File: config.mk
export PLATFORM = ihp-sg13g2
export DESIGN_NAME = regfile_decoded
export DESIGN_NICKNAME = d
export VERILOG_FILES = /design/src/rtl/regfile_decoded.sv
export SDC_FILE = /design/constraint.sdc
export NUM_CORES = 2
export LEC_CHECK = 0
export ABC_AREA = 1
export BUFFER_PORTS_ARGS = -buffer_cell sg13g2_buf_2
export CORE_ASPECT_RATIO = 0.7
export CORE_MARGIN = 20
export CORE_UTILIZATION = 25
export CTS_CLUSTER_SIZE = 5
export DETAILED_ROUTE_END_ITERATION = 7
export GPL_ROUTABILITY_DRIVEN = 0
export MAX_ROUTING_LAYER = Metal4
export SETUP_SLACK_MARGIN = 0.5
export SYNTH_ARGS = -nofsm -noshare
export SYNTH_HDL_FRONTEND = slang
export SYNTH_SLANG_ARGS = --single-unit
File: constraint.sdc
create_clock -name clk -period 1.2 [get_ports clk]
set_input_delay 0.06 -clock clk [delete_from_list [all_inputs] [get_ports clk]]
set_output_delay 0.06 -clock clk [all_outputs]
set_load 0.01 [all_outputs]
File: src/rtl/regfile_decoded.sv
`default_nettype none
// ============================================================================
//  Module   : regfile_decoded
//  Purpose  : Parametrised register file with two asynchronous read ports and
//             one synchronous write port. The write port is steered by an
//             ADDR_W:2**ADDR_W enabled decoder generated from ADDR_W.
//             Optional hardwired zero register (highest index) and optional
//             same-cycle write-to-read bypass.
//  Ports    : clk        - rising-edge clock
//             reset_n    - asynchronous active-low reset
//             wr_en      - write enable (gates the decoder)
//             wr_addr    - write register index
//             wr_data    - write data
//             rd_addr_a  - read port A index
//             rd_addr_b  - read port B index
//             rd_data_a  - read port A data (combinational)
//             rd_data_b  - read port B data (combinational)
//             wr_sel     - registered one-hot copy of the last write select
//  Revision : 1.0 - initial release
// ============================================================================
module regfile_decoded #(
   parameter int DATA_W   = 64,
   parameter int ADDR_W   = 5,
   parameter int ZERO_REG = 1,
   parameter int BYPASS   = 0
) (
   input  logic                   clk,
   input  logic                   reset_n,
   input  logic                   wr_en,
   input  logic [ADDR_W-1:0]      wr_addr,
   input  logic [DATA_W-1:0]      wr_data,
   input  logic [ADDR_W-1:0]      rd_addr_a,
   input  logic [ADDR_W-1:0]      rd_addr_b,
   output logic [DATA_W-1:0]      rd_data_a,
   output logic [DATA_W-1:0]      rd_data_b,
   output logic [(2**ADDR_W)-1:0] wr_sel
);

   localparam int DEPTH = 2 ** ADDR_W;
   localparam logic [ADDR_W-1:0] ZERO_IDX = ADDR_W'(DEPTH - 1);

   logic [DEPTH-1:0]  sel;
   logic [DATA_W-1:0] regs [DEPTH];

   // Enabled write-select decoder, one comparator per register index.
   generate
      for (genvar i = 0; i < DEPTH; i++) begin : g_dec
         assign sel[i] = wr_en & (wr_addr == ADDR_W'(i));
      end
   endgenerate

   // Storage and trace register. The zero register is never loaded, but its
   // select bit is still captured in wr_sel so the attempted write is visible.
   always_ff @(posedge clk or negedge reset_n) begin
      if (!reset_n) begin
         for (int i = 0; i < DEPTH; i++) begin
            regs[i] <= '0;
         end
         wr_sel <= '0;
      end else begin
         wr_sel <= sel;
         for (int i = 0; i < DEPTH; i++) begin
            if (sel[i] && !((ZERO_REG != 0) && (i == DEPTH - 1))) begin
               regs[i] <= wr_data;
            end
         end
      end
   end

   // Read port A. Bypass is suppressed while in reset so reads stay 0, and
   // the zero register overrides bypass.
   always_comb begin
      rd_data_a = regs[rd_addr_a];
      if ((BYPASS != 0) && reset_n && wr_en && (rd_addr_a == wr_addr)) begin
         rd_data_a = wr_data;
      end
      if ((ZERO_REG != 0) && (rd_addr_a == ZERO_IDX)) begin
         rd_data_a = '0;
      end
   end

   // Read port B, independent of port A.
   always_comb begin
      rd_data_b = regs[rd_addr_b];
      if ((BYPASS != 0) && reset_n && wr_en && (rd_addr_b == wr_addr)) begin
         rd_data_b = wr_data;
      end
      if ((ZERO_REG != 0) && (rd_addr_b == ZERO_IDX)) begin
         rd_data_b = '0;
      end
   end

endmodule
`default_nettype wire
Yosys cells after proc, flatten, opt, wreduce, memory -nomap -nowiden --
Cells that the tools add are included.
Cells by class: magnitude comparators 2, equality and inequality tests 33, mux-type cells 8, bitwise operators 34, reduce and logical (&&, ||, !) cells 1
Operators by type and width (count):
- $bmux 64 s5 | 2
- $mux 64 | 6
- $eq 5x5->1 const B | 18
- $eq 5x4->1 const B | 8
- $and 1x1->1 | 32
- $eq 5x3->1 const B | 4
- $ge 6x6->1 const B | 2
- $not 5->6 | 2
- $eq 5x2->1 const B | 2
- $eq 5x1->1 const B | 1
- $logic_not 5->1 | 1
Word-level totals: register bits after elaboration 2016, bits of input ports 82

Logic depth before layout (Yosys ltp) --
depth in word-level cells 5, gate-level depth with buffers 14

Least setup slack after synthesis --
Ideal clock, no wire load.
kind input port to output port, start input rd_addr_a[2], end output rd_data_a[31], data arrival time 0.895 ns, required time 1.140 ns, path slack 0.245 ns, stages on the path 13, path through buf_8 > inv_4 > buf_16 > nand2_2 > buf_8 > buf_16 > buf_16 > nor2b_2 > nor3_2 > nand2_1 > nand3_1 > nor2b_1 > nor2_1
Between the ends: cells in the longest elaborated chain, start to end 5, elaborated cells on any way between the ends 6, those cells by class eq/ne: 1; mux: 4; bitwise: 1
Ends and longest elaborated chain:
- start, declared | RTL line 32 | input logic [ADDR_W-1:0] rd_addr_a,
- $not 5->6 (not written as such) | RTL line 73 | rd_data_a = regs[rd_addr_a];
- $bmux 64 s5 | RTL line 73
- $mux 64 (not written as such) (2 in series) | RTL line 73
- $mux 64 (*) | RTL line 77 | if ((ZERO_REG != 0) && (rd_addr_a == ZERO_IDX)) begin
- end, declared | RTL line 34 | output logic [DATA_W-1:0] rd_data_a,
Every way passes the cells marked *; elsewhere a longest branch is shown, timed or not. The select of a mux whose other input is x is not followed.

==> flow_summary.yaml <==
routing:
  drt_wl_total_mm: 750
  drtAntennaViolNets: 0
  vias: 126000
  dr.pass1.iters: 6
  drtIter0Drc: 8668
  via_per_inst: 6.54
  drc_errors: 0
  wl_per_cell_um: 38.8
sta:
  tightest_slew_ps: 483
  hold_viol_final: 0
  rsz0062_at_grt: "true"
  relSlewSlack_pct: 80.7
  final.period_utilization_pct: 166
  drv_fanout: 0
  finalSetupViolCount: 553
  setup_ws_ps: -787
  max_freq_mhz: 503
  final.setup.tns_ps: -69250
  finClkSkew_ps: 0
  period_minus_slack_ps: 1990
  final_max_slew_viol_count: 0
cells_and_area:
  multi_input_area_um2: 102000
  drive_above_1_share_pct: 30.3
  area_growth_pct: 31.0
  regArea_um2: 100000
  fin_util_pct: 33.0
  nNetsFinal: 19400
  fin_cells: 19300
  nFillCells: 57000
  layout_commonest_cell: "nand2_1"
  post-route-cell-area_um2: 294000
  layout_common_cells: "3,472 x nand2_1, 2,690 x o21ai_1, 1,617 x nand3_1, 1,594 x buf_1, 1,345 x dfrbpq_1"
outcome:
  violations: "setup timing"
  status: "finished with violations"
power_and_ir_drop:
  p_per_area_nw_per_um2: 817
  fin_total_pwr_w: 0.240
  p_leak_nw: 39800
  irDropWorstVdd_v: 0.0498
logic_synthesis:
  synthDistinctLibCells: 26
  syn_area_um2: 224000
  syn-mean-instance-area_um2: 13.9
  syn-num-nets: 16200
  yosysSeqAreaShare_pct: 44.1
  synthCells: 16100
  ys_warn_count: 1
  yosys_register_bits: 2016
clock_tree:
  cts_made_buffers: 477
  tritoncts: "built"
  clk_latency_ps: 470
  htree_num_levels: 6
  cts_root_buffer: "buf_16"
  clockBufferDepth: 4
  clk_pin_slew_ps: 20
  cts.sinks: 2016
global_route:
  grt_pass1_vias: 125000
  overflow: 0
  antenna_found_initial: 27
  grt_pass1_wl_mm: 1050
  grtUsageTotal_pct: 12.9
  grt_max_degree: 9
floorplan:
  rows: 208
  initial_utilization_pct: 25.2
  tapCellCount: 0
  die_h_um: 832
  io-pin-count: 242
  chipWidth_mm: 1.17
  coreArea_um2: 890000
  dieArea_um2: 975000
flow_run:
  maxCapViolCount: 0
placed_design:
  place_inst: 18200
  postPlaceCellArea_um2: 255000
  dp_hpwl_mm: 576
  numPortBuffers: 241
setup_path:
  cp_max_fo: 2
  cp_data_required_time_ps: 1550
  worstSetupPathType: "reg2reg"
  startpoint: "regs[1014]"
  r2r_slack_ps: -790
  critPathArrivalTime_ps: 2330
  r2r-start: "regs[1014]"
  cp_slowest_stage_delay_ps: 200
  crit_slowest_cell: "dfrbpq_2"
  start_kind: "flip-flop"
  cpMostUsedCell: "buf_1"
  crit_path_end_kind: "flip-flop"
  worstPathCellList: "inv_4 > buf_8 > buf_8 > buf_1 > buf_1 > buf_1 > buf_1 > buf_1 > buf_1 > buf_1 > buf_2 > buf_1 > buf_1 > buf_1 > buf_1 > buf_2 > buf_2 > buf_2 > buf_1 > buf_1 > buf_1 > buf_1 > buf_1 > o21ai_1"
worst_hold_path:
  min_path_type: "in2async"
==> what timing repair did <==
item | in CTS | in global routing
hold endpoints to repair | 1563 | 0
setup buffers | 241 | 175
pin swaps | 668 | 656
gates cloned | 0 | 0
resized for setup | 1304 | 954
hold buffers | 132 | 0
endpoints found under the setup margin | 253 | 1646
==> cells by family (layout without fill, tap and decap cells) <==
| logic type | count (synthesis) | count (layout) | share of synthesized area (%) |
|---|---|---|---|
| compound gates | 3866 | 3866 | 15.7 |
| buf+inv | 2552 | 5774 | 13.2 |
| flops | 2016 | 2016 | 44.1 |
| mux | 20 | 20 | 0.162 |
| other cells | 0 | 11 | 0 |
| simple gates | 7642 | 7642 | 26.9 |
==> state kept, by name, summed over array words and instances, names as in the netlist <==
name and count:
regs 1984, wr_sel 32
==> through the flow <==
stage,hold WS (ps),worst slack [ps]
4_1_cts,-27.9,-621
3_5_place_dp,235,-758
2_1_floorplan,153,277
3_3_place_gp,234,-595
5_1_grt,39.7,-832
6_report,147,-787
==> critical path, delay by kind of cell, from the launching register on <==
kind,cells,cell delay (ps)
flip-flops,1,200
AO/OA/AOI/OAI,1,90
buffers and inverters,23,1570
==> cells in the mapped netlist <==
cell	instances	area share, %
nand2_1	4709	15
o21ai_1	2690	11
dfrbpq_1	2016	44
nand3_1	1617	6.5
a21oi_1	1166	4.7
inv_1	1035	2.5
nor2_1	563	1.8
buf_4	513	3.3
buf_8	457	4.8
nand2b_1	363	1.5
buf_2	330	1.3
buf_1	176	0.57
nor2_2	130	0.63
nor2b_1	104	0.42
nor3_1	58	0.23
nand2_2	47	0.23
nor2b_2	33	0.19
buf_16	30	0.61
mux2_1	20	0.16
nor3_2	10	0.073
a21oi_2	8	0.052
nand3b_1	8	0.045
inv_2	4	0.013
inv_8	4	0.032
inv_4	3	0.015
a21o_1	2	0.011
==> area by class of cell <==
class	instances	area share [%]
Timing Repair Buffer	4205	20.8
Antenna cell	11	0.0204
Sequential cell	2016	34.0
Clock inverter	1	0.00185
Multi-Input combinational cell	11500	34.8
Inverter	1046	2.30
Clock buffer	522	8.06
==> where the power goes <==
part	internal (W)	switching [W]	total [W]
sequential	0.108	0.00700	0.115
combinational	0.0153	0.0189	0.0342
clock	0.0629	0.0276	0.0905
total	0.186	0.0535	0.240
==> per-layer routing <==
metal | GRT usage, % | wire, um | share of wire (%) | up-vias
Metal4 | 0.245 | 35800 | 4.8 | 0
Metal5 | - | 0 | 0 | -
Metal1 | - | - | - | 60400
Metal3 | 18.1 | 390000 | 52 | 5344
Metal2 | 19.2 | 324000 | 43 | 60600
==> path summary, 6_finish.rpt <==
kind                                   end  cells after the start
max in group asynchronous       regs[1536]                      6
worst min register to register  regs[1409]                      2
worst max register to register  regs[1014]                     24
worst min-delay path            regs[1502]                      4
worst max-delay path            regs[1014]                     24
min in group clk                regs[1064]                      7
(Power assumes the default switching activity.)
